===== src/rtl/fsm_table_engine_pkg.sv =====
// rtl/fsm_table_engine_pkg.sv - state encodings, table entry type and default lab table
package fsm_table_pkg;

  localparam int ENTRY_FIELD_W = 8;

  localparam logic [2:0] A_ST = 3'd0;
  localparam logic [2:0] B_ST = 3'd1;
  localparam logic [2:0] C_ST = 3'd2;
  localparam logic [2:0] D_ST = 3'd3;
  localparam logic [2:0] E_ST = 3'd4;

  typedef struct packed {
    logic [ENTRY_FIELD_W-1:0] next;
    logic [ENTRY_FIELD_W-1:0] out;
  } fsm_entry_t;

  function automatic fsm_entry_t mk(input logic [2:0] nxt, input logic o);
    fsm_entry_t e;
    e.next = {5'd0, nxt};
    e.out  = {7'd0, o};
    return e;
  endfunction

  // The lab machine only exists for a 1-bit input; everything else parks in reset state.
  function automatic fsm_entry_t default_entry(input int idx, input int in_w, input int reset_state);
    fsm_entry_t e;
    e.next = ENTRY_FIELD_W'(reset_state);
    e.out  = '0;
    if (in_w == 1) begin
      case (idx)
        0: e = mk(D_ST, 1'b0);
        1: e = mk(E_ST, 1'b1);
        2: e = mk(B_ST, 1'b0);
        3: e = mk(E_ST, 1'b1);
        4: e = mk(C_ST, 1'b0);
        5: e = mk(A_ST, 1'b1);
        6: e = mk(B_ST, 1'b0);
        7: e = mk(C_ST, 1'b1);
        8: e = mk(C_ST, 1'b0);
        9: e = mk(D_ST, 1'b0);
        default: ;
      endcase
    end
    return e;
  endfunction

endpackage


===== src/rtl/fsm_table_engine_if.sv =====
// rtl/fsm_table_engine_if.sv - step/input/output and table config signals of the engine
interface fsm_table_engine_if #(
  parameter int STATE_W = 3,
  parameter int IN_W    = 1,
  parameter int OUT_W   = 1
);
  logic                    en;
  logic [IN_W-1:0]         x;
  logic [OUT_W-1:0]        y;
  logic [STATE_W-1:0]      state;
  logic                    cfg_we;
  logic [STATE_W+IN_W-1:0] cfg_addr;
  logic [STATE_W-1:0]      cfg_next;
  logic [OUT_W-1:0]        cfg_out;
  logic                    cfg_err;

  modport master (
    output en, x, cfg_we, cfg_addr, cfg_next, cfg_out,
    input  y, state, cfg_err
  );

  modport slave (
    input  en, x, cfg_we, cfg_addr, cfg_next, cfg_out,
    output y, state, cfg_err
  );
endinterface


===== src/rtl/fsm_table_engine_store.sv =====
// rtl/fsm_table_engine_store.sv - register-file transition table with reset defaults and checked writes
module fsm_table_store
  import fsm_table_pkg::*;
#(
  parameter int N_STATES    = 5,
  parameter int STATE_W     = 3,
  parameter int IN_W        = 1,
  parameter int OUT_W       = 1,
  parameter int RESET_STATE = 0
) (
  input  logic                    clock,
  input  logic                    reset,
  input  logic                    we,
  input  logic [STATE_W+IN_W-1:0] waddr,
  input  logic [STATE_W-1:0]      wnext,
  input  logic [OUT_W-1:0]        wout,
  input  logic [STATE_W+IN_W-1:0] raddr,
  output logic [STATE_W-1:0]      rnext,
  output logic [OUT_W-1:0]        rout,
  output logic                    err
);
  localparam int ADDR_W = STATE_W + IN_W;
  localparam int DEPTH  = 2 ** ADDR_W;

  logic [STATE_W-1:0] next_mem [DEPTH];
  logic [OUT_W-1:0]   out_mem  [DEPTH];
  logic [STATE_W-1:0] def_next [DEPTH];
  logic [OUT_W-1:0]   def_out  [DEPTH];
  logic               valid;

  for (genvar g = 0; g < DEPTH; g++) begin : g_def
    localparam fsm_entry_t DEF = default_entry(g, IN_W, RESET_STATE);
    assign def_next[g] = DEF.next[STATE_W-1:0];
    assign def_out[g]  = DEF.out[OUT_W-1:0];
  end

  assign valid = (int'(waddr[ADDR_W-1:IN_W]) < N_STATES) && (int'(wnext) < N_STATES);

  always_ff @(posedge clock) begin
    if (reset) begin
      for (int i = 0; i < DEPTH; i++) begin
        next_mem[i] <= def_next[i];
        out_mem[i]  <= def_out[i];
      end
      err <= 1'b0;
    end else begin
      err <= we && !valid;
      if (we && valid) begin
        next_mem[waddr] <= wnext;
        out_mem[waddr]  <= wout;
      end
    end
  end

  // Read is asynchronous, so a same-edge write is only seen from the next cycle.
  assign rnext = next_mem[raddr];
  assign rout  = out_mem[raddr];
endmodule


===== src/rtl/fsm_table_engine.sv =====
// rtl/fsm_table_engine.sv - table-driven Mealy FSM; FSM_TABLE_ENGINE_REG_OUT_EN registers y
module fsm_table_engine
  import fsm_table_pkg::*;
#(
  parameter int N_STATES    = 5,
  parameter int STATE_W     = 3,
  parameter int IN_W        = 1,
  parameter int OUT_W       = 1,
  parameter int RESET_STATE = 0
) (
  input logic clock,
  input logic reset,
  fsm_table_engine_if.slave bus
);
  logic [STATE_W-1:0] state_q;
  logic [STATE_W-1:0] e_next;
  logic [OUT_W-1:0]   e_out;
  logic [STATE_W-1:0] nxt;
  logic [OUT_W-1:0]   y_comb;
  logic               illegal;

  fsm_table_store #(
    .N_STATES(N_STATES), .STATE_W(STATE_W), .IN_W(IN_W),
    .OUT_W(OUT_W), .RESET_STATE(RESET_STATE)
  ) u_store (
    .clock (clock),
    .reset (reset),
    .we    (bus.cfg_we),
    .waddr (bus.cfg_addr),
    .wnext (bus.cfg_next),
    .wout  (bus.cfg_out),
    .raddr ({state_q, bus.x}),
    .rnext (e_next),
    .rout  (e_out),
    .err   (bus.cfg_err)
  );

  // Out-of-range state (upset/force only) is steered home with a quiet output.
  assign illegal = int'(state_q) >= N_STATES;
  assign nxt     = illegal ? STATE_W'(RESET_STATE) : e_next;
  assign y_comb  = illegal ? '0 : e_out;

  always_ff @(posedge clock) begin
    if (reset) begin
      state_q <= STATE_W'(RESET_STATE);
    end else if (bus.en) begin
      state_q <= nxt;
    end
  end

  assign bus.state = state_q;

`ifdef FSM_TABLE_ENGINE_REG_OUT_EN
  logic [OUT_W-1:0] y_q;

  always_ff @(posedge clock) begin
    if (reset) begin
      y_q <= '0;
    end else if (bus.en) begin
      y_q <= y_comb;
    end
  end

  assign bus.y = y_q;
`else
  assign bus.y = y_comb;
`endif
endmodule


===== src/flat_wrapper.sv =====
// flat-port wrapper written by rule: the top's interface ports become plain ports
module fsm_table_engine_flat import fsm_table_pkg::*;
#(
  parameter int N_STATES    = 5,
  parameter int STATE_W     = 3,
  parameter int IN_W        = 1,
  parameter int OUT_W       = 1,
  parameter int RESET_STATE = 0
)
  (clock, reset, bus_en, bus_x, bus_cfg_we, bus_cfg_addr, bus_cfg_next, bus_cfg_out, bus_y, bus_state, bus_cfg_err);
  fsm_table_engine_if #(.STATE_W(STATE_W), .IN_W(IN_W), .OUT_W(OUT_W)) bus_i ();
  input logic clock;
  input logic reset;
  input wire logic [$bits(bus_i.en)-1:0] bus_en;
  input wire logic [$bits(bus_i.x)-1:0] bus_x;
  input wire logic [$bits(bus_i.cfg_we)-1:0] bus_cfg_we;
  input wire logic [$bits(bus_i.cfg_addr)-1:0] bus_cfg_addr;
  input wire logic [$bits(bus_i.cfg_next)-1:0] bus_cfg_next;
  input wire logic [$bits(bus_i.cfg_out)-1:0] bus_cfg_out;
  output wire logic [$bits(bus_i.y)-1:0] bus_y;
  output wire logic [$bits(bus_i.state)-1:0] bus_state;
  output wire logic [$bits(bus_i.cfg_err)-1:0] bus_cfg_err;
  assign bus_i.en = bus_en;
  assign bus_i.x = bus_x;
  assign bus_i.cfg_we = bus_cfg_we;
  assign bus_i.cfg_addr = bus_cfg_addr;
  assign bus_i.cfg_next = bus_cfg_next;
  assign bus_i.cfg_out = bus_cfg_out;
  assign bus_y = bus_i.y;
  assign bus_state = bus_i.state;
  assign bus_cfg_err = bus_i.cfg_err;
  fsm_table_engine #(.N_STATES(N_STATES), .STATE_W(STATE_W), .IN_W(IN_W), .OUT_W(OUT_W), .RESET_STATE(RESET_STATE)) u_core (.clock(clock), .reset(reset), .bus(bus_i));
endmodule

===== config.mk =====
export PLATFORM = asap7
export DESIGN_NAME = fsm_table_engine_flat
export DESIGN_NICKNAME = d
export VERILOG_FILES = /design/src/rtl/fsm_table_engine_pkg.sv /design/src/rtl/fsm_table_engine_if.sv /design/src/rtl/fsm_table_engine_store.sv /design/src/rtl/fsm_table_engine.sv /design/src/flat_wrapper.sv
export SDC_FILE = /design/constraint.sdc
export NUM_CORES = 1
export LEC_CHECK = 0
export ABC_CLOCK_PERIOD_IN_PS = 205
export BUFFER_PORTS_ARGS = -buffer_cell BUFx2_ASAP7_75t_R
export CAP_MARGIN = 20
export CELL_PAD_IN_SITES_DETAIL_PLACEMENT = 0
export CELL_PAD_IN_SITES_GLOBAL_PLACEMENT = 1
export CORE_MARGIN = 1.2
export CORE_UTILIZATION = 45
export CORNER = BC
export DETAILED_ROUTE_END_ITERATION = 6
export PLACE_DENSITY = 0.84
export SLEW_MARGIN = 20
export SYNTH_ARGS = -nofsm -noshare
export SYNTH_HDL_FRONTEND = slang
export SYNTH_SLANG_ARGS = --single-unit

===== constraint.sdc =====
# times in ps, capacitances in fF
create_clock -name clock -period 205 [get_ports clock]
set_input_delay 20.5 -clock clock [delete_from_list [all_inputs] [get_ports clock]]
set_output_delay 20.5 -clock clock [all_outputs]
set_load 1 [all_outputs]

===== asap7_excerpts/config.mk =====
# From asap7/config.mk (excerpt)
# The design's config.mk overrides what is set with ?=.
export DONT_USE_CELLS          = *x1p*_ASAP7* *xp*_ASAP7*
export DONT_USE_CELLS          += SDF* ICG*
export IO_PLACER_H             ?= M4
export IO_PLACER_V             ?= M5
export MIN_ROUTING_LAYER       ?= M2
export MIN_CLK_ROUTING_LAYER   ?= M4
export MAX_ROUTING_LAYER       ?= M7

===== asap7_excerpts/tech.lef =====
# From asap7/lef/asap7_tech_1x_201209.lef (excerpt)
LAYER M1
  TYPE ROUTING ;
  DIRECTION VERTICAL ;
  PITCH 0.036 ;
  WIDTH 0.018 ;
END M1
LAYER M2
  TYPE ROUTING ;
  DIRECTION HORIZONTAL ;
  WIDTH 0.018 ;
  PITCH 0.045 0.036 ;
END M2
LAYER M3
  TYPE ROUTING ;
  DIRECTION VERTICAL ;
  PITCH 0.036 ;
  WIDTH 0.018 ;
END M3
LAYER M4
  TYPE ROUTING ;
  DIRECTION HORIZONTAL ;
  PITCH 0.048 ;
  WIDTH 0.024 ;
END M4
LAYER M5
  TYPE ROUTING ;
  DIRECTION VERTICAL ;
  PITCH 0.048 ;
  WIDTH 0.024 ;
END M5
LAYER M6
  TYPE ROUTING ;
  DIRECTION HORIZONTAL ;
  PITCH 0.064 ;
  WIDTH 0.032 ;
END M6
LAYER M7
  TYPE ROUTING ;
  DIRECTION VERTICAL ;
  PITCH 0.064 ;
  WIDTH 0.032 ;
  TYPE ROUTING ;
  DIRECTION VERTICAL ;
END M7
# From asap7/lef/asap7sc7p5t_28_R_1x_220121a.lef (excerpt)
SITE asap7sc7p5t
  CLASS CORE ;
  SIZE 0.054 BY 0.270 ;
END asap7sc7p5t

===== asap7_excerpts/setRC.tcl =====
# From asap7/setRC.tcl (excerpt)
# Resistance in kohm and capacitance in fF, per um of wire. Final timing uses extracted values instead.
set_layer_rc -layer M2 -resistance 4.62311E-02 -capacitance 1.84542E-01
set_layer_rc -layer M3 -resistance 3.63251E-02 -capacitance 1.53955E-01
set_layer_rc -layer M4 -resistance 2.03083E-02 -capacitance 1.89434E-01
set_layer_rc -layer M5 -resistance 1.93005E-02 -capacitance 1.71593E-01
set_layer_rc -layer M6 -resistance 1.18619E-02 -capacitance 1.76146E-01
set_layer_rc -layer M7 -resistance 1.25311E-02 -capacitance 1.47030E-01
set_wire_rc -signal -resistance 3.23151E-02 -capacitance 1.73323E-01
set_wire_rc -clock -resistance 5.13971E-02 -capacitance 1.44549E-01

===== asap7_excerpts/cells.lib =====
/* Excerpt of the cell library that the flow read, with its values unchanged. Cells: for some kinds
   of gate, the type with the most instances after synthesis of the first run. Some cells of the
   worst setup path after layout of the first run are included. Delay tables are given for some arcs
   of that path. Of an arc's conditions, only those that set its delay on the path are kept. All
   files have the units and conditions of the first. Other cells, attributes and tables are omitted.
   */
/* asap7/lib/NLDM/asap7sc7p5t_AO_RVT_FF_nldm_211120.lib.gz */
library (asap7sc7p5t_AO_RVT_FF_nldm_211120) {
  delay_model : table_lookup;
  capacitive_load_unit (1,ff);
  leakage_power_unit : "1pW";
  time_unit : "1ps";
  voltage_unit : "1V";
  nom_temperature : 0;
  nom_voltage : 0.77;
  operating_conditions (PVT_0P77V_0C) {
    process : 1;
    temperature : 0;
    voltage : 0.77;
  }
  lu_table_template (delay_template_7x7_x1) {
    variable_1 : input_net_transition;
    variable_2 : total_output_net_capacitance;
  }
  cell (AO221x1_ASAP7_75t_R) {
    area : 0.1458;
    pin (Y) {
      direction : output;
      function : "(A1 * A2) + (B1 * B2) + (C)";
      max_capacitance : 46.08;
      timing () {
        related_pin : "C";
        timing_sense : positive_unate;
        timing_type : combinational;
        when : "(A1 * !A2 * B1 * !B2)";
        cell_fall (delay_template_7x7_x1) {
          index_1 ("5, 10, 20, 40, 80, 160, 320");
          index_2 ("0.72, 1.44, 2.88, 5.76, 11.52, 23.04, 46.08");
          values ( \
            "20.9785, 23.5442, 27.8095, 35.2134, 48.896, 75.6456, 128.899", \
            "22.1031, 24.6781, 28.9409, 36.3468, 50.0355, 76.7738, 130.036", \
            "24.3661, 26.9338, 31.2034, 38.6154, 52.3054, 79.046, 132.306", \
            "28.2095, 30.8302, 35.1951, 42.6487, 56.3436, 83.0767, 136.345", \
            "34.0068, 36.7538, 41.2167, 48.8218, 62.7163, 89.6263, 142.861", \
            "42.6049, 45.5528, 50.1804, 57.9306, 71.8951, 98.8605, 152.445", \
            "55.3827, 58.6774, 63.7571, 71.9128, 86.1203, 113.055, 166.373" \
          );
        }
      }
    }
    pin (A1) {
      direction : input;
      capacitance : 0.524398;
    }
    pin (A2) {
      direction : input;
      capacitance : 0.490212;
    }
    pin (B1) {
      direction : input;
      capacitance : 0.570435;
    }
    pin (B2) {
      direction : input;
      capacitance : 0.537586;
    }
    pin (C) {
      direction : input;
      capacitance : 0.534412;
    }
  }
}
/* asap7/lib/NLDM/asap7sc7p5t_INVBUF_RVT_FF_nldm_220122.lib.gz */
library (asap7sc7p5t_INVBUF_RVT_FF_nldm_211120) {
  cell (INVx1_ASAP7_75t_R) {
    area : 0.04374;
    leakage_power () {
      value : 32.6162;
    }
    pin (Y) {
      direction : output;
      function : "!A";
      max_capacitance : 46.08;
    }
    pin (A) {
      direction : input;
      capacitance : 0.683716;
    }
  }
}
/* asap7/lib/NLDM/asap7sc7p5t_OA_RVT_FF_nldm_211120.lib.gz */
library (asap7sc7p5t_OA_RVT_FF_nldm_211120) {
  cell (OA211x2_ASAP7_75t_R) {
    area : 0.11664;
    leakage_power () {
      value : 109.87;
    }
    pin (Y) {
      direction : output;
      function : "(A1 * B * C) + (A2 * B * C)";
      max_capacitance : 92.16;
    }
    pin (A1) {
      direction : input;
      capacitance : 0.541166;
    }
    pin (A2) {
      direction : input;
      capacitance : 0.570419;
    }
    pin (B) {
      direction : input;
      capacitance : 0.437017;
    }
    pin (C) {
      direction : input;
      capacitance : 0.447261;
    }
  }
}
/* asap7/lib/NLDM/asap7sc7p5t_SIMPLE_RVT_FF_nldm_211120.lib.gz */
library (asap7sc7p5t_SIMPLE_RVT_FF_nldm_250407) {
  lu_table_template (delay_template_7x7) {
    variable_1 : input_net_transition;
    variable_2 : total_output_net_capacitance;
  }
  cell (NAND2x1_ASAP7_75t_R) {
    area : 0.08748;
    cell_leakage_power : 73.0228;
    leakage_power () {
      value : 73.0228;
    }
    pin (Y) {
      direction : output;
      function : "(!A) + (!B)";
      max_capacitance : 46.08;
      timing () {
        related_pin : "A";
        timing_sense : negative_unate;
        timing_type : combinational;
        cell_fall (delay_template_7x7) {
          index_1 ("5, 10, 20, 40, 80, 160, 320");
          index_2 ("0.72, 1.44, 2.88, 5.76, 11.52, 23.04, 46.08");
          values ( \
            "5.66927, 7.16922, 10.1039, 15.9125, 27.5107, 50.6501, 96.9405", \
            "6.52672, 8.19198, 11.166, 17.006, 28.6087, 51.7564, 98.1068", \
            "7.63134, 9.55224, 12.9468, 19.0134, 30.6546, 53.8143, 100.117", \
            "8.94421, 11.3913, 15.4823, 22.4075, 34.6387, 57.8623, 104.193", \
            "9.953, 13.2663, 18.6856, 27.2252, 41.2865, 65.868, 112.31", \
            "9.6086, 14.2916, 21.6946, 33.1222, 50.7565, 79.1378, 128.274", \
            "6.20106, 12.6839, 22.9249, 38.5928, 61.92, 97.5273, 154.559" \
          );
        }
      }
    }
    pin (A) {
      direction : input;
      capacitance : 1.07898;
    }
    pin (B) {
      direction : input;
      capacitance : 1.08055;
    }
  }
}
/* asap7/lib/NLDM/asap7sc7p5t_SEQ_RVT_FF_nldm_220123.lib */
library (asap7sc7p5t_SEQ_RVT_FF_nldm_220123) {
  lu_table_template (delay_template_7x7) {
    variable_1 : input_net_transition;
    variable_2 : total_output_net_capacitance;
  }
  cell (DFFHQNx1_ASAP7_75t_R) {
    area : 0.2916;
    leakage_power () {
      value : 150.698;
    }
    pin (QN) {
      direction : output;
      function : "IQN";
      max_capacitance : 46.08;
      timing () {
        related_pin : "CLK";
        timing_sense : non_unate;
        timing_type : rising_edge;
        cell_rise (delay_template_7x7) {
          index_1 ("5, 10, 20, 40, 80, 160, 320");
          index_2 ("0.72, 1.44, 2.88, 5.76, 11.52, 23.04, 46.08");
          values ( \
            "33.7549, 37.0862, 42.5329, 51.6495, 67.6078, 98.0141, 158.312", \
            "35.3278, 38.6193, 44.0722, 53.2093, 69.1807, 99.5755, 159.863", \
            "37.8917, 41.225, 46.6707, 55.7888, 71.7458, 102.15, 162.447", \
            "41.5975, 44.9369, 50.3807, 59.4977, 75.4545, 105.863, 166.15", \
            "46.4214, 49.7606, 55.2055, 64.3239, 80.2705, 110.691, 170.977", \
            "52.6827, 56.0193, 61.4665, 70.5944, 86.5556, 116.977, 177.287", \
            "60.1412, 63.481, 68.9239, 78.0464, 94.0076, 124.42, 184.711" \
          );
        }
      }
    }
    pin (CLK) {
      direction : input;
      capacitance : 0.52201;
    }
    pin (D) {
      direction : input;
      capacitance : 0.62135;
    }
    ff (IQN,IQNN) {
      clocked_on : "CLK";
      next_state : "!D";
    }
  }
}

The excerpt's cells in the synthesized netlist of the first run
Instances and area: DFFHQNx1 (number 44, area 12.830 µm²); OA211x2 (number 27, area 3.149 µm²); NAND2x1 (number 27, area 2.362 µm²); INVx1 (number 26, area 1.137 µm²); AO221x1 (number 3, area 0.437 µm²); types not in the excerpt (21) (number 166, area 15.980 µm²); total (number 293, area 35.896 µm²).

Slew, load and delay along the final worst setup path of the first run
With extracted wires. A load is pins plus wire; the timer also models wire resistance, so a delay can differ from the table's value at that load.

Kind: register to output. Clock arrival at the launching flip-flop: 40.2 ps.

Arcs: DFFHQNx1 (timing arc CLK->QN, transitions rise->rise, input wire delay 0.0 ps, input transition 30.2 ps, load 2.58 fF, cell delay 47.3 ps, arrival at the output 87.5 ps); NAND2x1 (timing arc A->Y, transitions rise->fall, input wire delay 0.3 ps, input transition 24.4 ps, load 0.52 fF, cell delay 7.4 ps, arrival at the output 95.1 ps); OA211x2 (timing arc C->Y, transitions fall->fall, input wire delay 0.0 ps, input transition 9.1 ps, load 0.67 fF, cell delay 26.8 ps, arrival at the output 122.0 ps); OA211x2 (timing arc A1->Y, transitions fall->fall, input wire delay 0.1 ps, input transition 9.2 ps, load 0.86 fF, cell delay 22.1 ps, arrival at the output 144.1 ps); AO221x1 (timing arc C->Y, transitions fall->fall, input wire delay 0.1 ps, input transition 9.6 ps, load 0.72 fF, cell delay 22.0 ps, arrival at the output 166.2 ps); BUFx3 (timing arc A->Y, transitions fall->fall, input wire delay 0.0 ps, input transition 8.6 ps, load 1.14 fF, cell delay 13.0 ps, arrival at the output 179.2 ps).

Arrival: 179.3 ps. Data required time: 184.5 ps. Setup slack: 5.2 ps.

==> reports/qor.yml, run 1 <==
routing:
  avgViaCountPerCell: 7.104
  route.detailed.drc: 0
  vias: 2657
  ant_nets: 0
  drt_pass1_iterations: 3
  drt_iter0_markers: 49
  routed_wl_um: 722
  wl_per_cell_um: 1.930
placement:
  placed_cell_area_um2: 37.98
  port_buffers: 17
  gp_congestion: 0.5588
  dp.final_hpwl_um: 531.5
synth:
  syn_area_per_cell_um2: 0.1225
  synth_top_area_cell: "DFFHQNx1"
  synthFlopType: "DFFHQNx1"
  synthArstFlopShare: 0
  synthesis.area_um2: 35.90
  synthesis.nets: 306
  synth.most_common_cell: "DFFHQNx1"
  ys_seq_elements: 44
  synth_cells: 293
  synth-xor-area-share: 0
  synthAdderAreaFrac: 0
  yosysWarnings: 1
  synth_comb_area_leader: "compound AO/OA/AOI/OAI gates"
  ys_seq_area_frac: 0.3574
  synth.area.top_cells: "DFFHQNx1 36%, OA211x2 8.8%, NAND2x1 6.6%, AO21x1 6.1%, OA21x2 6.0%"
  yosys-top-cells-count: "44 x DFFHQNx1, 27 x NAND2x1, 27 x OA211x2"
  synth-compound-area-share: 0.3030
  synth_top_area_share: 0.3574
  yosys.area_share.simple: 0.2526
  ys_types: 26
sta:
  setup_viol: 0
  min_period_ps: 199.8
  post-route-period-util: 0.9749
  worst_pin_slew_ps: 55.06
  hold_viol: 0
  relSlewSlack: 0.8279
  fin_hold_ws_ps: 3.115
  skew_ps: 3.350
  fmax_mhz: 5004
  maxSlewViolCount: 0
die:
  core_um2: 76.52
  rows: 32
  dieArea_um2: 128.4
  pin_count: 18
  die_h_um: 11.33
  initial_core_util: 0.4691
  die_x_um: 11.33
grt:
  grt_pass1_vias: 2322
  gr-max-usage-layer: "M2"
  grt_use_total: 0.07052
  grt_overflow_total: 0
  use_m3: 0.1368
  globalRoutem4Util: 0.01628
  grt_max_degree: 18
  grt_first_pass_wirelength_um: 1143
  gr-usage-m2: 0.1738
setup_path:
  crit_top_cell: "OA211x2"
  crit_arrival_ps: 179
  critPathTopFamily: "compound AO/OA/AOI/OAI gates"
  max_stage_delay_ps: 47
  critPathCaptureType: "output port"
  crit_type: "reg -> out"
  slowest_stage: "DFFHQNx1"
  worst-path-max-fanout: 2
  worstPathRequired_ps: 185
  cp-start-kind: "flop"
  path_cells: "NAND2x1, OA211x2, OA211x2, AO221x1, BUFx3"
  crit_buf_inv: 1
power_and_ir_drop:
  p_leak_nw: 25.29
  sequentialPowerShare: 0.498
  p_sw_mw: 0.1744
  combinationalPowerShare: 0.165
  peakVddDrop_mv: 4.654
  clock_power_share: 0.336
  power.density_nw_per_um2: 16910
  fin_total_pwr_mw: 0.6680
  p_sw_frac: 0.2610
  internal_power_mw: 0.4936
run:
  max-cap-violations: 0
cts:
  cts.sinks: 44
  cts_max_level: 2
  clockRootBuffer: "BUFx2"
  clk_latency_ps: 40
  cts_buffers: 5
  cts_buffer_depth: 2
  cts_tree: "done"
  clkTransAtPathRegs_ps: 30
finish:
  utilization: 0.5164
  final_layout_size_suffix_gt1_frac: 0.3677
  n_fill_cell: 432
  fin_area_um2: 39.51
  final_nets: 322
  n_antenna_cell: 0
  area_delta_synth_final_pct: 10.07
run_status:
  status: "finished clean"
min_path:
  hold_path.class: "in -> reg"
## cells by family (layout without fill, tap and decap cells)
family                 count (synthesis)  count (layout)
flip-flops                            44              44
AND/OR/NAND/NOR                       98              98
AO/OA/AOI/OAI                        100             100
buffers and inverters                 51              68
## sequential cells by signal, summed over array words and instances, names as in the netlist
name,flops
u_core.u_store.next_mem,30
u_core.u_store.err,1
u_core.u_store.out_mem,10
u_core.bus.state,3
## worst min-delay path, cell delays in order
cell and delay [ps]:
BUFx2 15, NAND2x1 11, NOR2x1 9
## final timing paths
path | slack (ps) | cells after the start | start | endpoint
setup / recovery | 5 | 5 | u_core.u_store.out_mem[9]$_SDFFCE_PN0P_ | bus_y
hold / removal | 3 | 3 | bus_cfg_we | u_core.u_store.err$_SDFF_PP0_
setup reg to reg | 52 | 5 | u_core.bus.state[0]$_SDFFE_PP0P_ | u_core.bus.state[0]$_SDFFE_PP0P_
hold reg to reg | 49 | 2 | u_core.u_store.next_mem[1][1]$_SDFFCE_PN0P_ | u_core.u_store.next_mem[1][1]$_SDFFCE_PN0P_
## layer usage
metal | vias to the layer above | routed length, µm
M7 | - | 0
M6 | 0 | 0
M5 | 0 | 12
M4 | 13 | 58
M3 | 152 | 344
M2 | 1428 | 306
M1 | 1064 | -
## per-stage QoR
step,setup TNS [ps],setup WS (ps),cells
after CTS,0,0.2483,372
final,0,5.155,374
after floorplan,0,47.76,293
after global routing,-0.5834,-0.5834,374
after global placement,0,25.55,360
after detailed placement,0,25.33,360
## power groups by stage
stage                     clock [mW]  sequential [mW]  combinational (mW)
after global routing           0.235            0.333               0.115
after CTS                      0.226            0.334               0.107
after floorplan                    0            0.344              0.0896
after global placement             0            0.347               0.104
after detailed placement           0            0.348               0.104
final                          0.225            0.333               0.110
## final cells by class
type	count	area, µm²	share of cell area
clock buffer	8	0.9914	0.02509
tap	64	1.866	0.04723
multi-input combinational	198	19.95	0.5048
sequential	44	12.86	0.3255
inverter	28	1.254	0.03173
timing repair buffer	32	2.595	0.06568
## timing repair
action                                  4_1_cts  5_1_grt
hold buffers                                  2        0
endpoints found under the setup margin        1        1
resized for setup                             2        1
pin swaps                                     0        1
gates cloned                                  0        0
endpoints found under the hold margin         2        0
setup buffers                                 2        2
## layout by cell type, fill, tap and decap left out, types with 2 or more instances in the layout
cell type and count:
INVx2 2, BUFx3 13, OR4x2 2, AND5x1 4, OR2x2 6, AOI21x1 8, INVx1 26, OA31x2 2
OAI21x1 8, AO21x2 3, AND2x2 7, AO221x1 3, DFFHQNx2 2, DFFHQNx1 42, OR4x1 12, NOR2x1 22
AO21x1 25, AO32x1 3, BUFx2 24, AND4x1 5, OA21x2 21, OA211x2 27, NAND2x1 27, AND3x1 11
(Power assumes the default switching activity.)
==> inputs of run 2 (changes only) <==
CORE_ASPECT_RATIO = 1.1   (was not set)
==> run 2 against run 1 <==
Compared with the run above:
- register-to-register slack about the same
- non-clock buffer count down 2
- total power down 11%
- final cell count up 0.27%
- critical endpoint unchanged
==> reports/qor.yml, run 2 (same netlist as run 1, synthesis figures left out) <==
run_status:
  status: "finished clean"  # unchanged
min_path:
  holdPathStages: 3  # unchanged
  whs_endpoint: "u_core.u_store.err$_SDFF_PP0_"  # unchanged
  hold_path.class: "in -> reg"  # unchanged
  min_from: "bus_cfg_we"  # unchanged
die:
  die_h_um: 11.77  # was 11.33 µm
  initial_core_util: 0.4642  # was 0.4691
  die_x_um: 10.92  # was 11.33 µm
  rows: 34  # was 32
  dieArea_um2: 128.4  # about the same
  pin_count: 18  # unchanged
  core_um2: 77.33  # was 76.52 µm²
finish:
  largest_register_ffs: 30  # unchanged
  area_delta_synth_final_pct: 8.570  # was 10.07%
  n_fill_cell: 425  # was 432
  layout.cells.most_common_list: "42 x DFFHQNx1, 27 x NAND2x1, 27 x OA211x2"  # unchanged
  n_antenna_cell: 0  # unchanged
  final_nets: 320  # was 322
  stdcell_count: 375  # was 374
  final_common_cell: "DFFHQNx1"  # unchanged
  final_layout_size_suffix_gt1_frac: 0.3616  # was 0.3677
  top_register: "u_core.u_store.next_mem"  # unchanged
  utilization: 0.5040  # was 0.5164
routing:
  m2_length_um: 297  # was 306 µm
  wl_per_cell_um: 1.891  # was 1.930 µm
  ant_nets: 0  # unchanged
  wl_m3_um: 351  # was 344 µm
  routed_wl_um: 709  # was 722 µm
  drt_iter0_markers: 160  # was 49
  drt_pass1_iterations: 4  # was 3
  vias: 2631  # was 2,657
  route.detailed.drc: 0  # unchanged
  route.m4.wl_um: 41  # was 58 µm
  avgViaCountPerCell: 7.016  # was 7.104
power_and_ir_drop:
  internal_power_mw: 0.4174  # was 0.4936 mW
  clock_power_share: 0.251  # was 0.336
  combinationalPowerShare: 0.187  # was 0.165
  peakVddDrop_mv: 2.910  # was 4.654 mV
  sequentialPowerShare: 0.562  # was 0.498
  fin_total_pwr_mw: 0.5923  # was 0.6680 mW
  p_leak_nw: 24.72  # was 25.29 nW
  p_sw_frac: 0.2952  # was 0.2610
  power.density_nw_per_um2: 15200  # was 16,910 nW/µm²
  p_sw_mw: 0.1749  # was 0.1744 mW
setup_path:
  cp-start-kind: "flop"  # unchanged
  critPathTopFamily: "compound AO/OA/AOI/OAI gates"  # unchanged
  worstPathRequired_ps: 185  # about the same
  worst_r2r_path_depth: 5  # unchanged
  slowest_stage: "DFFHQNx2"  # was DFFHQNx1
  reg2reg_from: "u_core.bus.state[0]$_SDFFE_PP0P_"  # unchanged
  crit_buf_inv: 1  # unchanged
  r2r-end: "u_core.bus.state[1]$_SDFFE_PP0P_"  # was u_core.bus.state[0]$_SDFFE_PP0P_
  path_cells: "OA211x2, OA211x2, AO221x1, BUFx3"  # was NAND2x1, OA211x2, OA211x2, AO221x1, BUFx3
  crit_top_cell: "OA211x2"  # unchanged
  ff2ff_setup_slack_ps: 52  # about the same
  max_stage_delay_ps: 51  # was 47 ps
  worst-path-max-fanout: 4  # was 2
  crit_type: "reg -> out"  # unchanged
  crit_arrival_ps: 180  # was 179 ps
  critPathCaptureType: "output port"  # unchanged
grt:
  grt_use_total: 0.06849  # was 0.07052
  grt_max_degree: 23  # was 18
  grt_pass1_vias: 2390  # was 2,322
  grt_first_pass_wirelength_um: 1164  # was 1143 µm
  grt_overflow_total: 0  # unchanged
cts:
  clk_latency_ps: 41  # was 40 ps
  cts_tree: "done"  # unchanged
  clockRootBuffer: "BUFx2"  # unchanged
  cts_buffers: 5  # unchanged
  cts_buffer_depth: 2  # unchanged
  clkTransAtPathRegs_ps: 30  # about the same
  cts_max_level: 2  # unchanged
  cts.sinks: 44  # unchanged
sta:
  maxSlewViolCount: 0  # unchanged
  setup_viol: 0  # unchanged
  min_period_ps: 200.9  # was 199.8 ps
  hold_viol: 0  # unchanged
  relSlewSlack: 0.7792  # was 0.8279
  fin_hold_ws_ps: 2.817  # was 3.115 ps
  skew_ps: 3.931  # was 3.350 ps
  worst_pin_slew_ps: 70.67  # was 55.06 ps
  rsz0062_at_grt: "yes"
  fmax_mhz: 4977  # was 5004 MHz
  post-route-period-util: 0.9801  # was 0.9749
  finalSetupTns_ps: 0  # unchanged
placement:
  dp.final_hpwl_um: 527.9  # was 531.5 µm
  port_buffers: 17  # unchanged
  gp_congestion: 0.5499  # was 0.5588
  placedCellCount: 361  # was 360
run:
  max-cap-violations: 0  # unchanged
-- run 2: cell count changes in the layout (fill, tap and decap cells not counted) --
cell | before | now
INVx3 | 0 | 2
BUFx3 | 13 | 11
BUFx24 | 1 | 0
BUFx4f | 1 | 0
BUFx2 | 24 | 23
-- run 2: cell type report --
cell class,count,area [µm²],share of cell area
inverters,28,1.254,0.03217
well taps,68,1.983,0.05088
clock buffers,5,0.3645,0.009353
repair buffers,30,2.420,0.06210
clock inverters,2,0.1458,0.003741
multi-input cells,198,19.95,0.5118
flip-flops and latches,44,12.86,0.3300
-- run 2: worst register-to-register path: cells and delay by family, from the launching register on --
family | cells | stage delay (ps)
buf+inv | 2 | 30
compound gates | 2 | 43
simple gates | 1 | 21
flops | 1 | 51
-- run 2: metal layers --
layer / GRT usage / share of wire
M2: 0.1621 / 0.42
M3: 0.1383 / 0.50
M4: 0.01199 / 0.058
M5: 0.01862 / 0.025
M6: 0 / 0
M7: 0 / 0
-- run 2: power by group through the flow --
stage	clock, mW	combinational [mW]	sequential, mW
after detailed placement	0	0.101	0.348
final	0.149	0.111	0.333
after global routing	0.159	0.116	0.334
after global placement	0	0.101	0.348
after CTS	0.151	0.110	0.333
after floorplan	0	0.0896	0.344
-- run 2: worst max path at each step --
stage / from / to / slack [ps] / depth (start not counted)
2_1_floorplan: bus_cfg_addr[1] / u_core.u_store.out_mem[0]$_SDFFCE_PN0P_ / 48 / 6
3_3_place_gp: u_core.bus.state[2]$_SDFFE_PP0P_ / bus_y / 27 / 5
3_5_place_dp: u_core.bus.state[2]$_SDFFE_PP0P_ / bus_y / 26 / 5
4_1_cts: u_core.bus.state[2]$_SDFFE_PP0P_ / bus_y / 2 / 5
5_1_grt: u_core.u_store.out_mem[9]$_SDFFCE_PN0P_ / bus_y / -2 / 5
6_report: u_core.bus.state[2]$_SDFFE_PP0P_ / bus_y / 4 / 4
-- run 2: timing repair --
| action | CTS | global route |
|---|---|---|
| gates resized for setup | 2 | 1 |
| pin swaps | 0 | 3 |
| endpoints found under the setup margin | 1 | 1 |
| setup buffers | 5 | 0 |
| hold endpoints to repair | 2 | 0 |
| hold buffers | 2 | 0 |
-- run 2: per-stage QoR --
| stage | area, µm² | setup WS [ps] |
|---|---|---|
| final | 38.97 | 4.077 |
| after global routing | 38.97 | -2.202 |
| after CTS | 38.96 | 1.644 |
| after detailed placement | 37.78 | 26.09 |
| after global placement | 37.78 | 26.65 |
| after floorplan | 35.90 | 47.76 |
==> inputs of run 3 (changes only) <==
BUFFER_PORTS_ARGS = not set   (was -buffer_cell BUFx2_ASAP7_75t_R)
CORE_UTILIZATION = 49   (was 45)
DONT_BUFFER_PORTS = 1   (was not set)
PLACE_DENSITY = 0.87   (was 0.84)
==> run 3 against run 2 <==
Compared with the run above:
- global-route usage grew 0.90 points
- non-clock buffer count fell by 10
- sequential cell count unchanged
- critical path type unchanged
- fmax increased by 1.0%
==> reports/qor.yml, run 3 (same netlist as run 1, synthesis figures left out) <==
die:
  die_x_um: 10.56  # was 10.92 µm
  core_um2: 69.98  # was 77.33 µm²
  die_h_um: 11.38  # was 11.77 µm
  rows: 32  # was 34
  pin_count: 18  # unchanged
  initial_core_util: 0.5129  # was 0.4642
  dieArea_um2: 120.1  # was 128.4 µm²
finish:
  layout.cells.most_common_list: "43 x DFFHQNx1, 27 x NAND2x1, 27 x OA211x2"  # was 42 x DFFHQNx1, 27 x NAND2x1, 27 x OA211x2
  largest_register_ffs: 30  # unchanged
  final_nets: 310  # was 320
  top_register: "u_core.u_store.next_mem"  # unchanged
  final_common_cell: "DFFHQNx1"  # unchanged
  n_antenna_cell: 0  # unchanged
  fin_area_um2: 38.17  # was 38.97 µm²
  final_layout_size_suffix_gt1_frac: 0.3389  # was 0.3616
  area_delta_synth_final_pct: 6.336  # was 8.570%
cts:
  clkTransAtPathRegs_ps: 30  # about the same
  clockRootBuffer: "BUFx2"  # unchanged
  clk_latency_ps: 41  # about the same
  cts_max_level: 2  # unchanged
  cts_buffer_depth: 2  # unchanged
  cts.sinks: 44  # unchanged
  cts_tree: "done"  # unchanged
  cts_buffers: 5  # unchanged
min_path:
  hold_path.class: "in -> reg"  # unchanged
  holdPathStages: 2  # was 3
setup_path:
  worst-path-max-fanout: 6  # was 4
  worstPathRequired_ps: 185  # about the same
  ff2ff_setup_slack_ps: 37  # was 52 ps
  critPathCaptureType: "output port"  # unchanged
  crit_type: "reg -> out"  # unchanged
  crit_arrival_ps: 178  # was 180 ps
  worst_r2r_path_depth: 6  # was 5
  cp-start-kind: "flop"  # unchanged
routing:
  avgViaCountPerCell: 7.409  # was 7.016
  route.m4.wl_um: 64  # was 41 µm
  vias: 2682  # was 2,631
  drt_pass1_iterations: 3  # was 4
  wl_per_cell_um: 2.033  # was 1.891 µm
  drt_iter0_markers: 88  # was 160
  ant_nets: 0  # unchanged
  routed_wl_um: 736  # was 709 µm
  route.detailed.drc: 0  # unchanged
  m2_length_um: 298  # was 297 µm
  wl_m3_um: 353  # was 351 µm
run:
  max-cap-violations: 0  # unchanged
run_status:
  status: "finished clean"  # unchanged
sta:
  maxSlewViolCount: 0  # unchanged
  skew_ps: 3.699  # was 3.931 ps
  relSlewSlack: 0.7871  # was 0.7792
  post-route-period-util: 0.9700  # was 0.9801
  fmax_mhz: 5029  # was 4977 MHz
  finalSetupTns_ps: 0  # unchanged
  min_period_ps: 198.9  # was 200.9 ps
  rsz0062_at_grt: "no"  # was yes
  worst_pin_slew_ps: 68.14  # was 70.67 ps
  hold_viol: 0  # unchanged
  setup_viol: 0  # unchanged
placement:
  port_buffers: 0  # was 17
  placed_cell_area_um2: 36.07  # was 37.78 µm²
  gp_congestion: 0.5750  # was 0.5499
  dp.final_hpwl_um: 501.5  # was 527.9 µm
grt:
  grt_overflow_total: 0  # unchanged
  grt_pass1_vias: 2349  # was 2,390
  grt_first_pass_wirelength_um: 1167  # was 1164 µm
  grt_max_degree: 33  # was 23
  grt_use_total: 0.07752  # was 0.06849
power_and_ir_drop:
  p_leak_nw: 24.11  # was 24.72 nW
  power.density_nw_per_um2: 15860  # was 15,200 nW/µm²
  peakVddDrop_mv: 3.389  # was 2.910 mV
## run 3: final timing paths
kind                                               start                                          end
max                     u_core.bus.state[2]$_SDFFE_PP0P_                                        bus_y
min                                      bus_cfg_addr[0]  u_core.u_store.next_mem[6][1]$_SDFFCE_PN0P_
max reg2reg             u_core.bus.state[2]$_SDFFE_PP0P_             u_core.bus.state[0]$_SDFFE_PP0P_
min reg2reg  u_core.u_store.next_mem[1][1]$_SDFFCE_PN0P_  u_core.u_store.next_mem[1][1]$_SDFFCE_PN0P_
## run 3: final cells by class
cell class	count	area (µm²)
Fill cell	418	31.81
Timing Repair Buffer	20	1.502
Tap cell	64	1.866
Clock inverter	1	0.07290
Sequential cell	44	12.85
Inverter	28	1.268
Clock buffer	7	0.6707
Multi-Input combinational cell	198	19.95
## run 3: worst max-delay path, cell delays in order, from the launching register on
cell and delay, ps:
DFFHQNx2 53, INVx3 11, OA211x2 29, OA211x2 22, AO221x1 24
## run 3: per-stage QoR
stage                     hold slack [ps]  cells    util  worst slack, ps  power, mW
after floorplan                     25.70    293       -            47.76     0.4333
after global placement              25.44    336  0.5154            38.28     0.4182
after detailed placement            25.57    336  0.5154            36.81     0.4187
after CTS                          0.4342    359  0.5421            3.747     0.6053
after global routing               0.2810    362  0.5454          0.04718     0.6197
final                               1.357    362  0.5454            6.145     0.6053
## run 3: per-layer routing
metal  share of wire  global-route usage
M3              0.48              0.1553
M6                 0                   0
M4             0.087             0.01985
M2              0.40              0.1794
M5             0.027             0.02066
M7                 0                   0
## run 3: report_power, final
group | total (mW) | internal (mW) | switching (mW)
registers | 0.334 | 0.328 | 0.00602
logic | 0.0886 | 0.0407 | 0.0478
clock network | 0.183 | 0.0752 | 0.107
total | 0.605 | 0.444 | 0.161
## run 3: repair_timing
action,in CTS,in global routing
endpoints found under the setup margin,1,1
gates resized for setup,1,1
setup buffers,1,0
hold buffers,14,3
endpoints found under the hold margin,44,3
